**config.mk**
```make
export PLATFORM = ihp-sg13g2
export DESIGN_NAME = mario_motion_ctrl_flat
export DESIGN_NICKNAME = d
export VERILOG_FILES = /design/src/rtl/mario_pkg.sv /design/src/rtl/mario_motion_ctrl_if.sv /design/src/rtl/mario_addr_gen.sv /design/src/rtl/mario_motion_ctrl.sv /design/src/flat_wrapper.sv
export SDC_FILE = /design/constraint.sdc
export NUM_CORES = 1
export LEC_CHECK = 0
export ABC_AREA = 1
export BUFFER_PORTS_ARGS = -buffer_cell sg13g2_buf_2
export CAP_MARGIN = 20
export CORE_MARGIN = 24
export CORE_UTILIZATION = 49
export CTS_CLUSTER_DIAMETER = 100
export DETAILED_ROUTE_END_ITERATION = 8
export HOLD_SLACK_MARGIN = 0.06
export PLACE_DENSITY = 0.77
export SYNTH_ARGS = -nofsm -noshare
export SYNTH_HDL_FRONTEND = slang
export SYNTH_HIERARCHICAL = 1
export SYNTH_SLANG_ARGS = --single-unit
```
**constraint.sdc**
```tcl
create_clock -name pixel_clk_in -period 2.2 [get_ports pixel_clk_in]
set_clock_uncertainty 0.15 [all_clocks]
set_input_delay 0.33 -clock pixel_clk_in [delete_from_list [all_inputs] [get_ports pixel_clk_in]]
set_output_delay 0.33 -clock pixel_clk_in [all_outputs]
set_load 0.005 [all_outputs]
```
**src/rtl/mario_pkg.sv**
```systemverilog
// Shared types and constants for the Mario sprite motion controller.
//   mario_state_e : motion FSM states, encoded as reported on state_out
//   Frame*        : animation frame indices into the 16x256 sprite sheet
//   FRAME_WORDS   : words per animation frame (16 x 32)
package mario_pkg;

  typedef enum logic [1:0] {
    StIdle = 2'd0,
    StWalk = 2'd1,
    StRise = 2'd2,
    StFall = 2'd3
  } mario_state_e;

  localparam logic [2:0] FrameIdle = 3'd0;
  localparam logic [2:0] FrameWalk = 3'd1;  // walk cycle occupies frames 1..3
  localparam logic [2:0] FrameRise = 3'd4;
  localparam logic [2:0] FrameFall = 3'd5;

  localparam logic [1:0] WalkStepLast = 2'd2;

  localparam int unsigned FRAME_WORDS = 512;

endpackage

```
**src/rtl/mario_motion_ctrl_if.sv**
```systemverilog
// Video-timing, button and sprite-output bundle of the Mario motion controller.
//   hcount_in/vcount_in : current pixel column/row
//   new_frame_in        : 1-cycle pulse at start of vblank
//   left_in/right_in/jump_in : player buttons (levels)
//   image_addr_out/in_sprite_out : registered sprite ROM address and box hit
//   x_out/y_out/state_out        : sprite position and motion state
// The controller uses the slave modport; the video/test side uses master.
interface mario_motion_ctrl_if;
  logic [10:0] hcount_in;
  logic [9:0]  vcount_in;
  logic        new_frame_in;
  logic        left_in;
  logic        right_in;
  logic        jump_in;
  logic [11:0] image_addr_out;
  logic        in_sprite_out;
  logic [10:0] x_out;
  logic [9:0]  y_out;
  logic [1:0]  state_out;

  modport master (
    output hcount_in, vcount_in, new_frame_in, left_in, right_in, jump_in,
    input  image_addr_out, in_sprite_out, x_out, y_out, state_out
  );

  modport slave (
    input  hcount_in, vcount_in, new_frame_in, left_in, right_in, jump_in,
    output image_addr_out, in_sprite_out, x_out, y_out, state_out
  );
endinterface

```
**src/rtl/mario_addr_gen.sv**
```systemverilog
// Registered pixel-to-sprite-address stage (1 cycle latency).
//   pixel_clk_in, rst_in      : clock, async active-high reset
//   hcount_in, vcount_in      : current pixel
//   x_in, y_in                : sprite top-left corner
//   facing_left_in            : mirror columns horizontally
//   frame_in                  : animation frame 0..7
//   image_addr_out            : {frame, row[4:0], col[3:0]} inside the box, else 0
//   in_sprite_out             : pixel lies inside the 16x32 box
module mario_addr_gen #(
  parameter int unsigned WIDTH   = 16,
  parameter int unsigned FRAME_H = 32
) (
  input  logic        pixel_clk_in,
  input  logic        rst_in,
  input  logic [10:0] hcount_in,
  input  logic [9:0]  vcount_in,
  input  logic [10:0] x_in,
  input  logic [9:0]  y_in,
  input  logic        facing_left_in,
  input  logic [2:0]  frame_in,
  output logic [11:0] image_addr_out,
  output logic        in_sprite_out
);

  localparam logic [11:0] ColLimit = 12'(WIDTH);
  localparam logic [10:0] RowLimit = 11'(FRAME_H);
  localparam logic [3:0]  ColLast  = 4'(WIDTH - 1);

  logic [11:0] col_diff;
  logic [10:0] row_diff;
  logic [3:0]  mcol;
  logic        hit;
  logic [11:0] image_addr_d, image_addr_q;
  logic        in_sprite_q;

  // One extra bit: pixels left of / above the sprite wrap to large values and fail the range test.
  always_comb begin
    col_diff     = {1'b0, hcount_in} - {1'b0, x_in};
    row_diff     = {1'b0, vcount_in} - {1'b0, y_in};
    hit          = (col_diff < ColLimit) && (row_diff < RowLimit);
    mcol         = facing_left_in ? (ColLast - col_diff[3:0]) : col_diff[3:0];
    image_addr_d = hit ? {frame_in, row_diff[4:0], mcol} : '0;
  end

  always_ff @(posedge pixel_clk_in or posedge rst_in) begin
    if (rst_in) begin
      image_addr_q <= '0;
      in_sprite_q  <= 1'b0;
    end else begin
      image_addr_q <= image_addr_d;
      in_sprite_q  <= hit;
    end
  end

  assign image_addr_out = image_addr_q;
  assign in_sprite_out  = in_sprite_q;

endmodule

```
**src/rtl/mario_motion_ctrl.sv**
```systemverilog
// Per-frame Mario motion controller: walk/jump FSM, gravity, walk animation and
// the per-pixel sprite address stage.
//   pixel_clk_in : pixel clock (only clock)
//   rst_in       : asynchronous active-high reset
//   bus          : video timing, buttons and sprite outputs (slave modport)
// All motion state updates on the cycle where new_frame_in is high.
module mario_motion_ctrl
  import mario_pkg::*;
#(
  parameter int unsigned WIDTH    = 16,
  parameter int unsigned FRAME_H  = 32,
  parameter int unsigned SCREEN_W = 1280,
  parameter int unsigned GROUND_Y = 688,
  parameter int unsigned WALK_SPD = 2,
  parameter int unsigned JUMP_VEL = 10,
  parameter int unsigned MAX_FALL = 8,
  parameter int unsigned ANIM_DIV = 6
) (
  input logic                pixel_clk_in,
  input logic                rst_in,
  mario_motion_ctrl_if.slave bus
);

  localparam logic [10:0]        XMax     = 11'(SCREEN_W - WIDTH);
  localparam logic [10:0]        XReset   = 11'((SCREEN_W - WIDTH) / 2);
  localparam logic [10:0]        XStep    = 11'(WALK_SPD);
  localparam logic [9:0]         YGround  = 10'(GROUND_Y);
  localparam logic signed [10:0] YGroundS = 11'(GROUND_Y);
  localparam logic signed [7:0]  JumpVel  = 8'(JUMP_VEL);
  localparam logic signed [7:0]  MaxFall  = 8'(MAX_FALL);
  localparam logic [2:0]         AnimLast = 3'(ANIM_DIV - 1);

  mario_state_e       state_q, state_d;
  logic [10:0]        x_q, x_d;
  logic [9:0]         y_q, y_d;
  logic signed [7:0]  vel_q, vel_d;
  logic               facing_left_q, facing_left_d;
  logic               jump_prev_q, jump_prev_d;
  logic [2:0]         anim_cnt_q, anim_cnt_d;
  logic [1:0]         walk_step_q, walk_step_d;

  logic               go_left, go_right, moving, jump_req;
  logic signed [7:0]  vel_inc, vel_fall;
  logic signed [10:0] y_ext, y_rise, y_fall;
  logic [2:0]         frame;

  always_comb begin
    go_right = bus.right_in & ~bus.left_in;
    go_left  = bus.left_in & ~bus.right_in;
    moving   = go_right | go_left;
    jump_req = bus.jump_in & ~jump_prev_q;

    y_ext    = signed'({1'b0, y_q});
    vel_inc  = vel_q + 8'sd1;
    vel_fall = (vel_q >= MaxFall) ? MaxFall : vel_inc;
    y_rise   = y_ext + signed'({{3{vel_q[7]}}, vel_q});
    y_fall   = y_ext + signed'({{3{vel_fall[7]}}, vel_fall});
  end

  always_comb begin
    state_d       = state_q;
    x_d           = x_q;
    y_d           = y_q;
    vel_d         = vel_q;
    facing_left_d = facing_left_q;
    jump_prev_d   = jump_prev_q;
    anim_cnt_d    = anim_cnt_q;
    walk_step_d   = walk_step_q;

    if (bus.new_frame_in) begin
      jump_prev_d = bus.jump_in;

      if (go_left) begin
        facing_left_d = 1'b1;
        x_d           = (x_q <= XStep) ? '0 : x_q - XStep;
      end else if (go_right) begin
        facing_left_d = 1'b0;
        x_d           = (x_q >= XMax - XStep) ? XMax : x_q + XStep;
      end

      unique case (state_q)
        StIdle: begin
          if (jump_req) begin
            state_d = StRise;
            vel_d   = -JumpVel;
          end else if (moving) begin
            state_d     = StWalk;
            anim_cnt_d  = '0;
            walk_step_d = '0;
          end
        end
        StWalk: begin
          if (jump_req) begin
            state_d = StRise;
            vel_d   = -JumpVel;
          end else if (!moving) begin
            state_d = StIdle;
          end else if (anim_cnt_q == AnimLast) begin
            anim_cnt_d  = '0;
            walk_step_d = (walk_step_q == WalkStepLast) ? '0 : walk_step_q + 2'd1;
          end else begin
            anim_cnt_d = anim_cnt_q + 3'd1;
          end
        end
        StRise: begin
          if (y_rise[10]) begin
            // Hit the top of the screen: stop and start falling.
            y_d     = '0;
            vel_d   = '0;
            state_d = StFall;
          end else begin
            y_d   = y_rise[9:0];
            vel_d = vel_inc;
            if (!vel_inc[7]) state_d = StFall;
          end
        end
        StFall: begin
          if (y_fall >= YGroundS) begin
            y_d     = YGround;
            vel_d   = '0;
            state_d = moving ? StWalk : StIdle;
            if (moving) begin
              anim_cnt_d  = '0;
              walk_step_d = '0;
            end
          end else begin
            y_d   = y_fall[9:0];
            vel_d = vel_fall;
          end
        end
        default: state_d = StIdle;
      endcase
    end
  end

  always_ff @(posedge pixel_clk_in or posedge rst_in) begin
    if (rst_in) begin
      state_q       <= StIdle;
      x_q           <= XReset;
      y_q           <= YGround;
      vel_q         <= '0;
      facing_left_q <= 1'b0;
      jump_prev_q   <= 1'b0;
      anim_cnt_q    <= '0;
      walk_step_q   <= '0;
    end else begin
      state_q       <= state_d;
      x_q           <= x_d;
      y_q           <= y_d;
      vel_q         <= vel_d;
      facing_left_q <= facing_left_d;
      jump_prev_q   <= jump_prev_d;
      anim_cnt_q    <= anim_cnt_d;
      walk_step_q   <= walk_step_d;
    end
  end

  always_comb begin
    unique case (state_q)
      StIdle:  frame = FrameIdle;
      StWalk:  frame = FrameWalk + {1'b0, walk_step_q};
      StRise:  frame = FrameRise;
      StFall:  frame = FrameFall;
      default: frame = FrameIdle;
    endcase
  end

  mario_addr_gen #(
    .WIDTH   (WIDTH),
    .FRAME_H (FRAME_H)
  ) u_addr_gen (
    .pixel_clk_in   (pixel_clk_in),
    .rst_in         (rst_in),
    .hcount_in      (bus.hcount_in),
    .vcount_in      (bus.vcount_in),
    .x_in           (x_q),
    .y_in           (y_q),
    .facing_left_in (facing_left_q),
    .frame_in       (frame),
    .image_addr_out (bus.image_addr_out),
    .in_sprite_out  (bus.in_sprite_out)
  );

  assign bus.x_out     = x_q;
  assign bus.y_out     = y_q;
  assign bus.state_out = state_q;

endmodule
```
**src/flat_wrapper.sv**
```systemverilog
// flat-port wrapper written by rule: the top's interface ports become plain ports
module mario_motion_ctrl_flat import mario_pkg::*;
#(
  parameter int unsigned WIDTH    = 16,
  parameter int unsigned FRAME_H  = 32,
  parameter int unsigned SCREEN_W = 1280,
  parameter int unsigned GROUND_Y = 688,
  parameter int unsigned WALK_SPD = 2,
  parameter int unsigned JUMP_VEL = 10,
  parameter int unsigned MAX_FALL = 8,
  parameter int unsigned ANIM_DIV = 6
)
  (pixel_clk_in, rst_in, bus_hcount_in, bus_vcount_in, bus_new_frame_in, bus_left_in, bus_right_in, bus_jump_in, bus_image_addr_out, bus_in_sprite_out, bus_x_out, bus_y_out, bus_state_out);
  mario_motion_ctrl_if bus_i ();
  input logic pixel_clk_in;
  input logic rst_in;
  input wire logic [$bits(bus_i.hcount_in)-1:0] bus_hcount_in;
  input wire logic [$bits(bus_i.vcount_in)-1:0] bus_vcount_in;
  input wire logic [$bits(bus_i.new_frame_in)-1:0] bus_new_frame_in;
  input wire logic [$bits(bus_i.left_in)-1:0] bus_left_in;
  input wire logic [$bits(bus_i.right_in)-1:0] bus_right_in;
  input wire logic [$bits(bus_i.jump_in)-1:0] bus_jump_in;
  output wire logic [$bits(bus_i.image_addr_out)-1:0] bus_image_addr_out;
  output wire logic [$bits(bus_i.in_sprite_out)-1:0] bus_in_sprite_out;
  output wire logic [$bits(bus_i.x_out)-1:0] bus_x_out;
  output wire logic [$bits(bus_i.y_out)-1:0] bus_y_out;
  output wire logic [$bits(bus_i.state_out)-1:0] bus_state_out;
  assign bus_i.hcount_in = bus_hcount_in;
  assign bus_i.vcount_in = bus_vcount_in;
  assign bus_i.new_frame_in = bus_new_frame_in;
  assign bus_i.left_in = bus_left_in;
  assign bus_i.right_in = bus_right_in;
  assign bus_i.jump_in = bus_jump_in;
  assign bus_image_addr_out = bus_i.image_addr_out;
  assign bus_in_sprite_out = bus_i.in_sprite_out;
  assign bus_x_out = bus_i.x_out;
  assign bus_y_out = bus_i.y_out;
  assign bus_state_out = bus_i.state_out;
  mario_motion_ctrl #(.WIDTH(WIDTH), .FRAME_H(FRAME_H), .SCREEN_W(SCREEN_W), .GROUND_Y(GROUND_Y), .WALK_SPD(WALK_SPD), .JUMP_VEL(JUMP_VEL), .MAX_FALL(MAX_FALL), .ANIM_DIV(ANIM_DIV)) u_core (.pixel_clk_in(pixel_clk_in), .rst_in(rst_in), .bus(bus_i));
endmodule
```
# Yosys cells after proc, flatten, opt, wreduce, memory -nomap -nowiden
# Index checks and enable logic that the tools add are counted.
[word_totals] ff_bits=51 in_bits=27 out_inout_bits=36 wordCells=101
[op_classes] add_sub_neg=11 magnitude_cmp=6 eq_ne=14 muxes=41 bitwise=7 n_reduce_logical=12
[ops] cell="$mux 11" n=4
[ops] cell="$mux 8" n=4
[ops] cell="$mux 2" n=14
[ops] cell="$pmux 8 s3" n=1
[ops] cell="$add 11x8->11" n=2
[ops] cell="$ge 11x11->1 const B" n=2
[ops] cell="$mux 10" n=2
[ops] cell="$pmux 10 s2" n=1
[ops] cell="$mux 3" n=6
[ops] cell="$lt 12x5->1 const B" n=1
[ops] cell="$mux 12" n=1
[ops] cell="$pmux 3 s4" n=1
[ops] cell="$sub 11x11->12" n=1
[ops] cell="$add 11x2->11 const B" n=1
[ops] cell="$le 11x2->1 const B" n=1
[ops] cell="$lt 11x6->1 const B" n=1
[ops] cell="$sub 10x10->11" n=1
[ops] cell="$sub 11x2->11 const B" n=1
[ops] cell="$pmux 3 s3" n=1
[ops] cell="$add 8x2->8 const B" n=1
[ops] cell="$ge 8x5->1 const B" n=1
[ops] cell="$ne 2x1->1 const B" n=4
[ops] cell="$pmux 2 s4" n=1
[ops] cell="$reduce_and 7->1" n=1
[ops] cell="24 further kinds" n=37

# Logic depth before layout (Yosys ltp)
# Gate-level depths: netlist (run 1).
[logic_depth] word_depth=6 depth_mapped=24 depth_no_buf=23

# Cells and area by module
# The synthesis (run 1) kept the hierarchy.
[modules_own_cells] module="mario_motion_ctrl" instances=1 cells_each=463 area_each_um2=5502.6 seq_area_each_um2=1812.6
[modules_own_cells] module="mario_addr_gen" instances=1 cells_each=180 area_each_um2=2296.9 seq_area_each_um2=636.9

# Worst setup path after synthesis (run 1)
# No wires, ideal clock.
[synth_path] path_type="register to register" startpoint="reg u_core.vel_q[3]" endpoint="reg u_core.vel_q[6]" setup_ns=0.128 t_arrival_ns=1.740 path_slack_ns=0.182 path_stages_with_launch=22 period_less_slack_ns=2.018 cell_sequence="dfrbpq_1 > buf_8 > nor2_2 > nand2_2 > nand2_2 > nand3_1 > o21ai_1 > nand2_2 > nand2_2 > nand2_2 > nand3_1 > nand3_1 > nand2_1 > nand2_2 > nand2_2 > nand3_1 > nand2_2 > a21oi_2 > a21oi_2 > buf_8 > nand2_1 > a22oi_1"
[synth_via] elab_chain_cells=6 word_cells_on_any_way=9 cone_classes="add/sub (3); order compare (2); mux (4)"
[synth_lines] item="start: declaration" line="mario_motion_ctrl.sv:36" rtl="logic signed [7:0] vel_q, vel_d;"
[synth_lines] item="start signal: assignment" line="mario_motion_ctrl.sv:150" rtl="vel_q <= vel_d;"
[synth_lines] item="$add 8x2->8 / $ge 8x5->1 (equally long branches)" line="mario_motion_ctrl.sv:54, mario_motion_ctrl.sv:55"
[synth_lines] item="$mux 8" line="mario_motion_ctrl.sv:55" rtl="vel_fall = (vel_q >= MaxFall) ? MaxFall : vel_inc;"
[synth_lines] item="$add 11x8->11" line="mario_motion_ctrl.sv:57" rtl="y_fall = y_ext + signed'({{3{vel_fall[7]}}, vel_fall});"
[synth_lines] item="$ge 11x11->1" line="mario_motion_ctrl.sv:118" rtl="if (y_fall >= YGroundS) begin"
[synth_lines] item="$mux 8" line="mario_motion_ctrl.sv:118"
[synth_lines] item="$pmux 8 s3 *" line="mario_motion_ctrl.sv:81" rtl="unique case (state_q)"
# Every way passes the cells marked *; elsewhere a longest branch is shown, timed or not.
# A chain may end at the register's enable or synchronous reset.

# Worst setup path in the final report (run 1)
[layout_path] startpoint="reg u_core.vel_q[1]" endpoint="reg u_core.state_q[0], in the netlist u_core/bus.state_out[0]"
[layout_via] elab_chain_cells=6 word_cells_on_any_way=11 cone_classes="add/sub (3); order compare (2); eq/ne (2); mux (3); reduce/logical (1)"
[layout_lines] item="$add 8x2->8 / $ge 8x5->1 (equally long branches)" line="mario_motion_ctrl.sv:54, mario_motion_ctrl.sv:55"
[layout_lines] item="$mux 8" line="mario_motion_ctrl.sv:55"
[layout_lines] item="$add 11x8->11" line="mario_motion_ctrl.sv:57"
[layout_lines] item="$ge 11x11->1" line="mario_motion_ctrl.sv:118"
[layout_lines] item="$ne 2x1->1 (no line)"
[layout_lines] item="$reduce_and 5->1 (no line)"
[layout_lines] item="end signal: assignment" line="mario_motion_ctrl.sv:138" rtl="state_q <= StIdle;"
[layout_lines] item="end signal: assignment" line="mario_motion_ctrl.sv:147" rtl="state_q <= state_d;"
[layout_lines] item="end: declaration" line="mario_motion_ctrl.sv:33" rtl="mario_state_e state_q, state_d;"
# Parallel ways exist; a longest one is shown, timed or not.

==> results.md, run 1 <==
- Worst hold start: bus_jump_in
- Reg2Reg Launch Point: u_core/vel_q[1]$_DFFE_PP0P_
- Number of remaining DRC errors: 0
- Slew Limit Fails: 0
- Initial Utilization: 0.513
- Well Taps: 0
- # setup viols final: 18
- CP max stage delay: 0.23 ns
- Syn Area/Cell: 12.1 um2
- Rows: 32
- CP Cell Sequence: xor2_1 > a21oi_1 > o21ai_1 > nand2_2 > nand2_2 > nand2_2 > nand3_1 > nand3_1 > nand3_1 > nand4_1 > nand2_1 > xnor2_1 > nand2_2 > nand2_2 > buf_2 > nand2_2 > nor2b_1 > nor2_1
- Transition time of the tightest slew-check pin: 0.373 ns
- Synth Cell Area: 0.00780 mm2
- Net Switching: 2.57 mW
- Post-route ant nets: 0
- Top_reg_cell synth: dfrbpq_1
- Status: finished with violations
- DIE AREA: 0.0303 mm2
- RSZ-0062 raised after global routing: yes
- Die width: 174 um
- Flops & latches, synth: 50
- Worst slew margin: 0.851
- Worst-path cell with the longest stage delay: dfrbpq_2
- CTS tree: done
- Most frequent CP cell: nand2_2
- GR Overflow Total: 0
- Root Buffer: buf_4
- Layout Nets: 798
- Setup crit end kind: flop
- Internal reg-to-reg setup slack: -0.04 ns
- CP Class: reg -> reg
- Cell area power density: 654 mW/mm2
- Pint: 3.34 mW
- Max-fanout violation count: 0
- Final Hold Viols: 0
- Sw frac: 0.435
- Maximum vdd drop: 12400 uV
- CP max FO: 5
- CTS Sinks: 50
- Yosys cell types: 32
- Violated checks: setup timing
- Area growth syn-to-layout: 15.9%
- Final setup margin: -0.0419 ns
- Hold path depth: 3
- Pleak: 427 nW
- Pre-CTS WS: 0.0107 ns
- Worst Path Required: 2.18 ns
- Metal3 Wirelength: 7400 um
- Finished Cell Area: 0.00904 mm2
- Flop pwr share: 0.313
- Minimum hold slack: 0.126 ns
- CTS H-Tree Depth: 3
- Metal2 wire length: 8430 um
- Number of diodes: 0
- Clk slew on worst S/H paths: 0.05 ns
- Largest net degree at the start of global routing: 9
- Port bufs: 61
- Initial antenna violation count: 0
- I/O Pins: 63
- Crit start category: flop
- Hold EP: u_core/jump_prev_q$_DFFE_PP0P_
- Fmax: 0.446 GHz
- Hold Buf Count CTS: 0
- Final critical-path required period: 2.24 ns
- Core Area: 0.0152 mm2
- Setup TNS: -0.325 ns
- MaxCap Viol Count: 0
- Pre-antenna DRT Iters: 5
- DP HPWL: 13600 um
- Clk buf depth: 2
- Final Cycle Share: 1.02
- Post-placement cell area: 0.00859 mm2
- Via density: 5.87
- Clock Latency Late Sink: 0.24 ns
- Via count: 4551
- Final wirelength: 16900 um
- Initial DRC count: 315
- Hold crit path type: in -> reg
- Data arrival time of the critical path: 2.22 ns
- Height of the die: 174 um
- Register area share after synthesis: 0.314
- Worst Reg-to-Reg Cells: 18
- Num CTS Buffers: 9
- Worst Path Buf+Inv: 1
- Combinational fraction of design power: 0.625
- RD Place Congestion: 0.529
- Worst path depth: 18
- First-pass GRT wire length: 26000 um
- Vias in the first global route: 4255
- RR Endpoint: u_core/bus.state_out[0]$_DFFE_PP0P_
- Share of post-route cells with drive strength above 1: 0.226
- Yosys warning count: 5
- Metal4 wire len: 1050 um
- Average wire per standard cell: 21.8 um
- Clock share of power: 0.063
- Cell count after synthesis: 643
- Tot GR Track Use: 0.0719
- Critical path's top delay family: simple AND/OR/NAND/NOR gates
## layout by cell type (no fill, tap or decap), types with 15 or more instances in the layout
| cell type | n |
|---|---|
| nand2_1 | 107 |
| inv_1 | 86 |
| buf_2 | 72 |
| nor2_1 | 64 |
| buf_1 | 51 |
| xnor2_1 | 48 |
| nand2_2 | 47 |
| dfrbpq_1 | 46 |
| a21oi_1 | 36 |
| o21ai_1 | 35 |
| nand2b_1 | 32 |
| nand3_1 | 29 |
| a22oi_1 | 15 |
## stage by stage
step,util,power [mW],cells
2_1_floorplan,-,4.30,645
3_3_place_gp,0.565,5.10,742
3_5_place_dp,0.565,5.21,742
4_1_cts,0.576,5.59,757
5_1_grt,0.594,6.37,775
6_report,0.594,5.91,775
## what timing repair did
| action | CTS | global route |
|---|---|---|
| setup buffers | 0 | 19 |
| pin swaps | 0 | 27 |
| setup endpoints to repair | 3 | 31 |
| resized for setup | 2 | 32 |
## cells in the mapped netlist, types with 11 or more instances
library cell  count  area (um2)
inv_1            81         441
xnor2_1          48         697
dfrbpq_1         50        2450
a22oi_1          15         163
nand2b_1         32         290
nand2_1         123         893
nor3_2           11         180
nor3_1           11        99.8
nor2_1           68         494
nand2_2          31         337
nand3_1          29         263
a21oi_1          39         354
xor2_1           12         174
o21ai_1          35         318
## logic make-up after synthesis
| logic type | count (synthesis) | synth area share |
|---|---|---|
| mux | 1 | 0.00233 |
| simple gates | 340 | 0.376 |
| compound gates | 93 | 0.114 |
| xor+xnor | 60 | 0.112 |
| flops | 50 | 0.314 |
| buf+inv | 98 | 0.0805 |
| other cells | 1 | 0.000931 |
## worst max path at each step
stage	from	slack, ns	endpoint
3_5_place_dp	u_core/vel_q[0]$_DFFE_PP0P_	0.01	u_core/vel_q[3]$_DFFE_PP0P_
2_1_floorplan	u_core/vel_q[3]$_DFFE_PP0P_	0.18	u_core/vel_q[6]$_DFFE_PP0P_
3_3_place_gp	u_core/vel_q[0]$_DFFE_PP0P_	0.06	u_core/bus.y_out[7]$_DFFE_PP1P_
5_1_grt	u_core/bus.y_out[0]$_DFFE_PP0P_	-0.22	u_core/bus.y_out[9]$_DFFE_PP1P_
6_report	u_core/vel_q[1]$_DFFE_PP0P_	-0.04	u_core/bus.state_out[0]$_DFFE_PP0P_
4_1_cts	u_core/vel_q[1]$_DFFE_PP0P_	0.02	u_core/bus.y_out[0]$_DFFE_PP0P_
## power groups by stage
| stage | clock network, mW | registers (mW) | logic [mW] |
|---|---|---|---|
| finish | 0.370 | 1.85 | 3.69 |
| global placement | 0 | 1.85 | 3.25 |
| detailed placement | 0 | 1.85 | 3.35 |
| global route | 0.419 | 1.88 | 4.08 |
| CTS | 0.383 | 1.84 | 3.37 |
| floorplan | 0 | 1.80 | 2.50 |
## area by class of cell
class | instances | area, um2
Fill cell | 873 | 6170
Timing Repair Buffer | 126 | 1090
Inverter | 87 | 486
Sequential cell | 50 | 2460
Clock buffer | 9 | 131
Clock inverter | 6 | 32.7
Tie cell | 3 | 21.8
Multi-Input combinational cell | 494 | 4820
## routing by layer
layer   GRT usage  part of all wire  up-vias
Metal5          0            0.0018        -
Metal4    0.00160             0.062        4
Metal3      0.115              0.44      199
Metal2      0.178              0.50     2017
Metal1          -                 -     2331
## worst register-to-register path: stages (launching register included)
cell      delay (ns)
dfrbpq_2        0.23
xor2_1          0.16
a21oi_1         0.12
o21ai_1         0.19
nand2_2         0.09
nand2_2         0.05
nand2_2         0.06
nand3_1         0.07
nand3_1         0.14
nand3_1         0.11
nand4_1         0.13
nand2_1         0.07
xnor2_1         0.16
nand2_2         0.09
nand2_2         0.07
buf_2           0.10
nand2_2         0.05
nor2b_1         0.06
nor2_1          0.04
## sequential cells by signal (all words and copies together), names as in the netlist
signal,cells
u_core/anim_cnt_q,3
u_core/bus.state_out,2
u_core/bus.x_out,10
u_core/bus.y_out,10
u_core/facing_left_q,1
u_core/jump_prev_q,1
u_core/u_addr_gen/image_addr_out,12
u_core/u_addr_gen/in_sprite_out,1
u_core/vel_q,8
u_core/walk_step_q,2
No activity file was read; power rests on OpenSTA's default activity.
==> run 2, diff against run 1 <==
- ABC_AREA: 1 -> unset
- PLACE_DENSITY: 0.77 -> 0.75
- SLEW_MARGIN: unset -> 20
==> results.md, run 2 <==
- First-pass GRT wire length: 35500 um (+37%)
- Slew Limit Fails: 0 (unchanged)
- Final setup margin: -0.171 ns (-0.129 ns)
- Most frequent cell after synthesis: a21oi_1
- CTS tree: done
- Worst hold start: u_core/jump_prev_q$_DFFE_PP0P_
- Rows: 36 (+13%)
- Initial Utilization: 0.504 (-0.00864)
- Number of diodes: 0 (unchanged)
- Layout Nets: 943 (+18%)
- CP Cell Sequence: and4_2 > a21o_2 > nand2_2 > a221oi_1 > a221oi_1 > nor4_2 > or3_1 > a22oi_1 > o21ai_1 > buf_8 > buf_1 > nor4_2 > or4_1
- Finished Cell Area: 0.0109 mm2 (+21%)
- Post-layout util: 0.577 (-0.0175)
- Crit start category: flop
- Placed cell count: 889 (+20%)
- Area growth syn-to-layout: 14.4%
- Reg2Reg Launch Point: u_core/vel_q[3]$_DFFE_PP0P_
- Tot GR Track Use: 0.0831 (+0.0112)
- Post-route ant nets: 0 (unchanged)
- Clk slew on worst S/H paths: 0.03 ns (-0.02 ns)
- DP HPWL: 18500 um (+36%)
- MaxCap Viol Count: 0 (unchanged)
- Maximum vdd drop: 8880 uV (-28%)
- # setup viols final: 22 (+4)
- Initial antenna violation count: 0 (unchanged)
- CP max FO: 6 (+1)
- RSZ-0062 raised after global routing: yes
- CTS H-Tree Depth: 3 (unchanged)
- Yosys cell types: 39 (+22%)
- Largest area contributor in the netlist: dfrbpq_1
- DIE AREA: 0.0352 mm2 (+16%)
- Share of post-route cells with drive strength above 1: 0.129 (-0.0966)
- Final wirelength: 22900 um (+35%)
- Number of flip-flops in the largest register: 12 (unchanged)
- Top cells by area, synth: dfrbpq_1 (26%), a21oi_1 (6.7%), xnor2_1 (6.7%), nor2_1 (5.3%), o21ai_1 (5.2%)
- Worst slew margin: 0.861 (+0.0101)
- Data arrival time of the critical path: 2.28 ns (+0.06 ns)
- Root Buffer: buf_8
- Top-area cell type share of the netlist area: 0.257 (-0.0575)
- Fmax: 0.422 GHz (-5.5%)
- Core Area: 0.0189 mm2 (+25%)
- I/O Pins: 63 (unchanged)
- Max-fanout violation count: 0 (unchanged)
- Number of remaining DRC errors: 0 (unchanged)
- Setup crit end kind: flop
- Metal2 Use GR: 0.229 (+0.0508)
- Status: finished with violations
- Hold crit path type: reg -> reg
- Pleak: 554 nW (+30%)
- Cell count after synthesis: 766 (+19%)
- Cell area power density: 592 mW/mm2 (-9.5%)
- Initial DRC count: 544 (+73%)
- Commonest non-fill, non-tap cell in the layout: buf_1
- Syn Area/Cell: 12.5 um2 (+2.8%)
- Crit path launch: u_core/vel_q[3]$_DFFE_PP0P_
- Well Taps: 0 (unchanged)
- CP max stage delay: 0.31 ns (+0.08 ns)
- Metal4 usage: 0.000870 (-0.000729)
- Final critical-path required period: 2.37 ns (+0.129 ns)
- Final Non-Filler Cells: 921 (+19%)
- Flops & latches, synth: 50 (unchanged)
- Transition time of the tightest slew-check pin: 0.348 ns (-0.0252 ns)
- Die width: 188 um (+7.7%)
- Average wire per standard cell: 24.8 um (+14%)
- Hold Buf Count CTS: 0 (unchanged)
- Largest net degree at the start of global routing: 9 (unchanged)
- CTS Sinks: 50 (unchanged)
- Num CTS Buffers: 9 (unchanged)
- Pre-antenna DRT Iters: 5 (unchanged)
- Height of the die: 188 um (+7.7%)
- Worst-path cell with the longest stage delay: a221oi_1
- Metal3 Use GR: 0.115 (+0.000618)
- Worst Path Required: 2.11 ns (-0.07 ns)
- Synth Cell Area: 0.00955 mm2 (+22%)
- CP Class: reg -> reg
- Clk buf depth: 2 (unchanged)
- Yosys warning count: 5 (unchanged)
- Final Cycle Share: 1.08 (+0.0588)
- Violated checks: setup timing
- Commonest cells in the netlist: a21oi_1 (71), nor2_1 (70), nand2_1 (55), o21ai_1 (55), dfrbpq_1 (50)
- Clock Latency Late Sink: 0.18 ns (-0.06 ns)
- Via count: 6212 (+36%)
- Register area share after synthesis: 0.257 (-0.0575)
- Post-placement cell area: 0.0104 mm2 (+22%)
- RD Place Congestion: 0.527 (-0.28%)
- Total Power: 6.47 mW (+9.4%)
- Most used routing layer: Metal2
- Pre-CTS WS: -0.121 ns (-0.132 ns)
- Final Hold Viols: 0 (unchanged)
- Most frequent cells in the layout: buf_1 (109), buf_2 (74), nor2_1 (69)
- Port bufs: 61 (unchanged)
- GR Overflow Total: 0 (unchanged)
- Top_reg_cell synth: dfrbpq_1
- Vias in the first global route: 5531 (+30%)
- Via density: 6.74 (+15%)
-- run 2: changes by cell type in the layout (fill, tap and decap cells not counted), sizes merged, moves of 21 or more --
cell | before | now
a21o | 1 | 27
a21oi | 41 | 72
and2 | 2 | 23
buf | 135 | 198
inv | 93 | 54
nand2 | 154 | 57
nor2b | 7 | 29
-- run 2: cells by family after synthesis --
kind of cell           count (synthesis)  share of synthesized area
buffers and inverters                100                     0.0866
AO/OA/AOI/OAI                        190                      0.206
flip-flops                            50                      0.257
multiplexers                          10                     0.0190
other                                  1                   0.000760
AND/OR/NAND/NOR                      366                      0.357
XOR/XNOR                              49                     0.0745
-- run 2: metal layers --
layer	share of wire	routed length [um]	vias up
Metal4	0.084	1920	6
Metal5	0.0014	32	-
Metal2	0.52	11900	2836
Metal1	-	-	3014
Metal3	0.39	9000	356
-- run 2: critical path, delay by kind of cell, from the launching register on --
family	cells	cell delay (ns)
AND/OR/NAND/NOR	6	0.88
AO/OA/AOI/OAI	5	0.82
flip-flops	1	0.20
buffers and inverters	2	0.20
-- run 2: timing repair --
item	4_1_cts	5_1_grt
resized for setup	7	14
setup endpoints to repair	21	36
setup buffers	9	8
pin swaps	18	16
-- run 2: where the power goes --
group / switching (mW) / total (mW) / internal, mW
Combinational: 2.27 / 4.04 / 1.77
Clock: 0.253 / 0.569 / 0.315
Sequential: 0.223 / 1.86 / 1.64
-- run 2: final timing paths --
| path | endpoint | slack, ns | cells past startpoint |
|---|---|---|---|
| min reg2reg | u_core/jump_prev_q$_DFFE_PP0P_ | 0.17 | 1 |
| min | u_core/jump_prev_q$_DFFE_PP0P_ | 0.17 | 1 |
| max reg2reg | u_core/bus.y_out[3]$_DFFE_PP0P_ | -0.17 | 13 |
| min in group asynchronous | u_core/facing_left_q$_DFFE_PP0P_ | 0.31 | 2 |
| max | u_core/bus.y_out[3]$_DFFE_PP0P_ | -0.17 | 13 |
| max in group asynchronous | u_core/vel_q[3]$_DFFE_PP0P_ | 1.05 | 4 |
-- run 2: area by class of cell --
type,count,area [um2]
Fill cell,1088,8020
Inverter,48,265
Tie cell,4,29.0
Timing Repair Buffer,188,1600
Multi-Input combinational cell,615,6330
Sequential cell,50,2450
Clock inverter,6,32.7
Clock buffer,10,220
-- run 2: stage by stage --
step	setup TNS [ns]	hold slack (ns)
CTS	-1.16	0.177
finish	-2.59	0.172
floorplan	0	0.133
detailed placement	-1.82	0.165
global route	-5.81	0.176
global placement	-0.0816	0.149
==> run 3, diff against run 2 <==
==> constraint.sdc (replaced) <==
create_clock -name pixel_clk_in -period 2.2 [get_ports pixel_clk_in]
set_clock_uncertainty 0.15 [all_clocks]
set_input_delay 0.44 -clock pixel_clk_in [delete_from_list [all_inputs] [get_ports pixel_clk_in]]
set_output_delay 0.44 -clock pixel_clk_in [all_outputs]
set_load 0.005 [all_outputs]
==> results.md, run 3 (synthesis gave the netlist of run 2 again) <==
- Post-route ant nets: 0 (unchanged)
- Minimum hold slack: 0.167 ns (-0.00462 ns)
- Clk buf depth: 2 (unchanged)
- Worst Path Required: 2.10 ns (about the same)
- Pre-CTS WS: -0.126 ns (-0.00491 ns)
- Violated checks: setup timing
- Clk slew on worst S/H paths: 0.03 ns (about the same)
- CP max FO: 7 (+1)
- Number of flip-flops in the largest register: 12 (unchanged)
- CP Class: reg -> reg
- Fmax: 0.423 GHz (+0.20%)
- Setup TNS: -2.39 ns (+0.198 ns)
- Clock Latency Late Sink: 0.18 ns (about the same)
- Die width: 188 um (unchanged)
- Setup crit end kind: flop
- Root Buffer: buf_8
- DIE AREA: 0.0352 mm2 (unchanged)
- Port bufs: 61 (unchanged)
- Final critical-path required period: 2.37 ns (-0.00479 ns)
- DP HPWL: 18100 um (-2.0%)
- Hold crit path type: reg -> reg
- Pre-antenna DRT Iters: 5 (unchanged)
- Cell area power density: 588 mW/mm2 (-0.68%)
- Slew Limit Fails: 0 (unchanged)
- Final Hold Viols: 0 (unchanged)
- Rows: 36 (unchanged)
- Largest net degree at the start of global routing: 9 (unchanged)
- Num CTS Buffers: 9 (unchanged)
- Placed cell count: 885 (-0.45%)
- RSZ-0062 raised after global routing: yes
- Area growth syn-to-layout: 14.1%
- First-pass GRT wire length: 35600 um (about the same)
- Crit start category: flop
- Share of post-route cells with drive strength above 1: 0.132 (+0.00326)
- Number of remaining DRC errors: 0 (unchanged)
- Initial DRC count: 495 (-9.0%)
- Commonest non-fill, non-tap cell in the layout: buf_1
- Final setup margin: -0.166 ns (+0.00479 ns)
- Tot GR Track Use: 0.0834 (+0.000273)
- Vias in the first global route: 5581 (+0.90%)
- Pleak: 552 nW (-0.38%)
- Via count: 6133 (-1.3%)
- Final wirelength: 22800 um (-0.54%)
- Layout Nets: 943 (unchanged)
- I/O Pins: 63 (unchanged)
- Height of the die: 188 um (unchanged)
- Maximum vdd drop: 9280 uV (+4.5%)
- # setup viols final: 22 (unchanged)
- Final Non-Filler Cells: 921 (unchanged)
- Finished Cell Area: 0.0109 mm2 (-0.27%)
- Number of diodes: 0 (unchanged)
- CTS tree: done
- RD Place Congestion: 0.529 (+0.28%)
- Via density: 6.66 (-1.3%)
- Max-fanout violation count: 0 (unchanged)
- Well Taps: 0 (unchanged)
- Worst slew margin: 0.858 (-0.00366)
- MaxCap Viol Count: 0 (unchanged)
- Status: finished with violations
- Average wire per standard cell: 24.7 um (-0.54%)
- Most frequent cells in the layout: buf_1 (106), buf_2 (78), a21oi_1 (70)
- CTS Sinks: 50 (unchanged)
- Initial Utilization: 0.504 (unchanged)
- Data arrival time of the critical path: 2.27 ns (about the same)
- Core Area: 0.0189 mm2 (unchanged)
- Hold Buf Count CTS: 0 (unchanged)
- Initial antenna violation count: 0 (unchanged)
- Transition time of the tightest slew-check pin: 0.357 ns (+0.00917 ns)
- Post-placement cell area: 0.0104 mm2 (-0.57%)
- CTS H-Tree Depth: 3 (unchanged)
- GR Overflow Total: 0 (unchanged)
- Final Cycle Share: 1.08 (-0.00218)
run 3: final timing paths:
path	cells past startpoint	endpoint	slack, ns	start
min reg2reg	1	u_core/anim_cnt_q[1]$_DFFE_PP0P_	0.17	u_core/anim_cnt_q[1]$_DFFE_PP0P_
min in group asynchronous	2	u_core/u_addr_gen/in_sprite_out$_DFF_PP0_	0.43	rst_in
min	1	u_core/anim_cnt_q[1]$_DFFE_PP0P_	0.17	u_core/anim_cnt_q[1]$_DFFE_PP0P_
max reg2reg	14	u_core/bus.y_out[8]$_DFFE_PP0P_	-0.17	u_core/vel_q[3]$_DFFE_PP0P_
max in group asynchronous	4	u_core/bus.x_out[3]$_DFFE_PP1P_	0.92	rst_in
max	14	u_core/bus.y_out[8]$_DFFE_PP0P_	-0.17	u_core/vel_q[3]$_DFFE_PP0P_
run 3: area by class of cell:
class | count | area [um2]
clock buffers | 10 | 220
fillers | 1098 | 8050
multi-input cells | 615 | 6330
repair buffers | 188 | 1560
tie cells | 4 | 29.0
clock inverters | 6 | 32.7
inverters | 48 | 263
flip-flops and latches | 50 | 2460
run 3: what timing repair did:
item                       CTS  global route
setup endpoints to repair   28            38
resized for setup            6            24
setup buffers                9            11
pin swaps                    8            25
run 3: layer usage:
metal / vias to the layer above / wire [um] / track usage
Metal5: - / 1 / 0
Metal4: 2 / 1510 / 0.00373
Metal3: 271 / 9330 / 0.120
Metal2: 2842 / 11900 / 0.222
Metal1: 3018 / - / -
run 3: through the flow:
stage	utilization	total power, mW
3_3_place_gp	0.548	5.44
2_1_floorplan	-	4.62
6_report	0.575	6.41
4_1_cts	0.566	6.23
5_1_grt	0.575	6.88
3_5_place_dp	0.548	5.59
run 3: where the power goes:
group          switching [mW]  internal, mW
clock                   0.260         0.315
sequential              0.240          1.64
combinational            2.24          1.70
total                    2.74          3.66
run 3: worst max-delay path, stage by stage, from the launching register on:
cell      delay (ns)
dfrbpq_2        0.21
and4_2          0.23
mux2_1          0.17
buf_1           0.10
inv_1           0.05
a221oi_1        0.16
a21oi_1         0.16
nor4_2          0.19
xnor2_1         0.13
a22oi_1         0.10
o21ai_1         0.14
buf_8           0.12
buf_2           0.09
nor4_2          0.04
or4_1           0.20
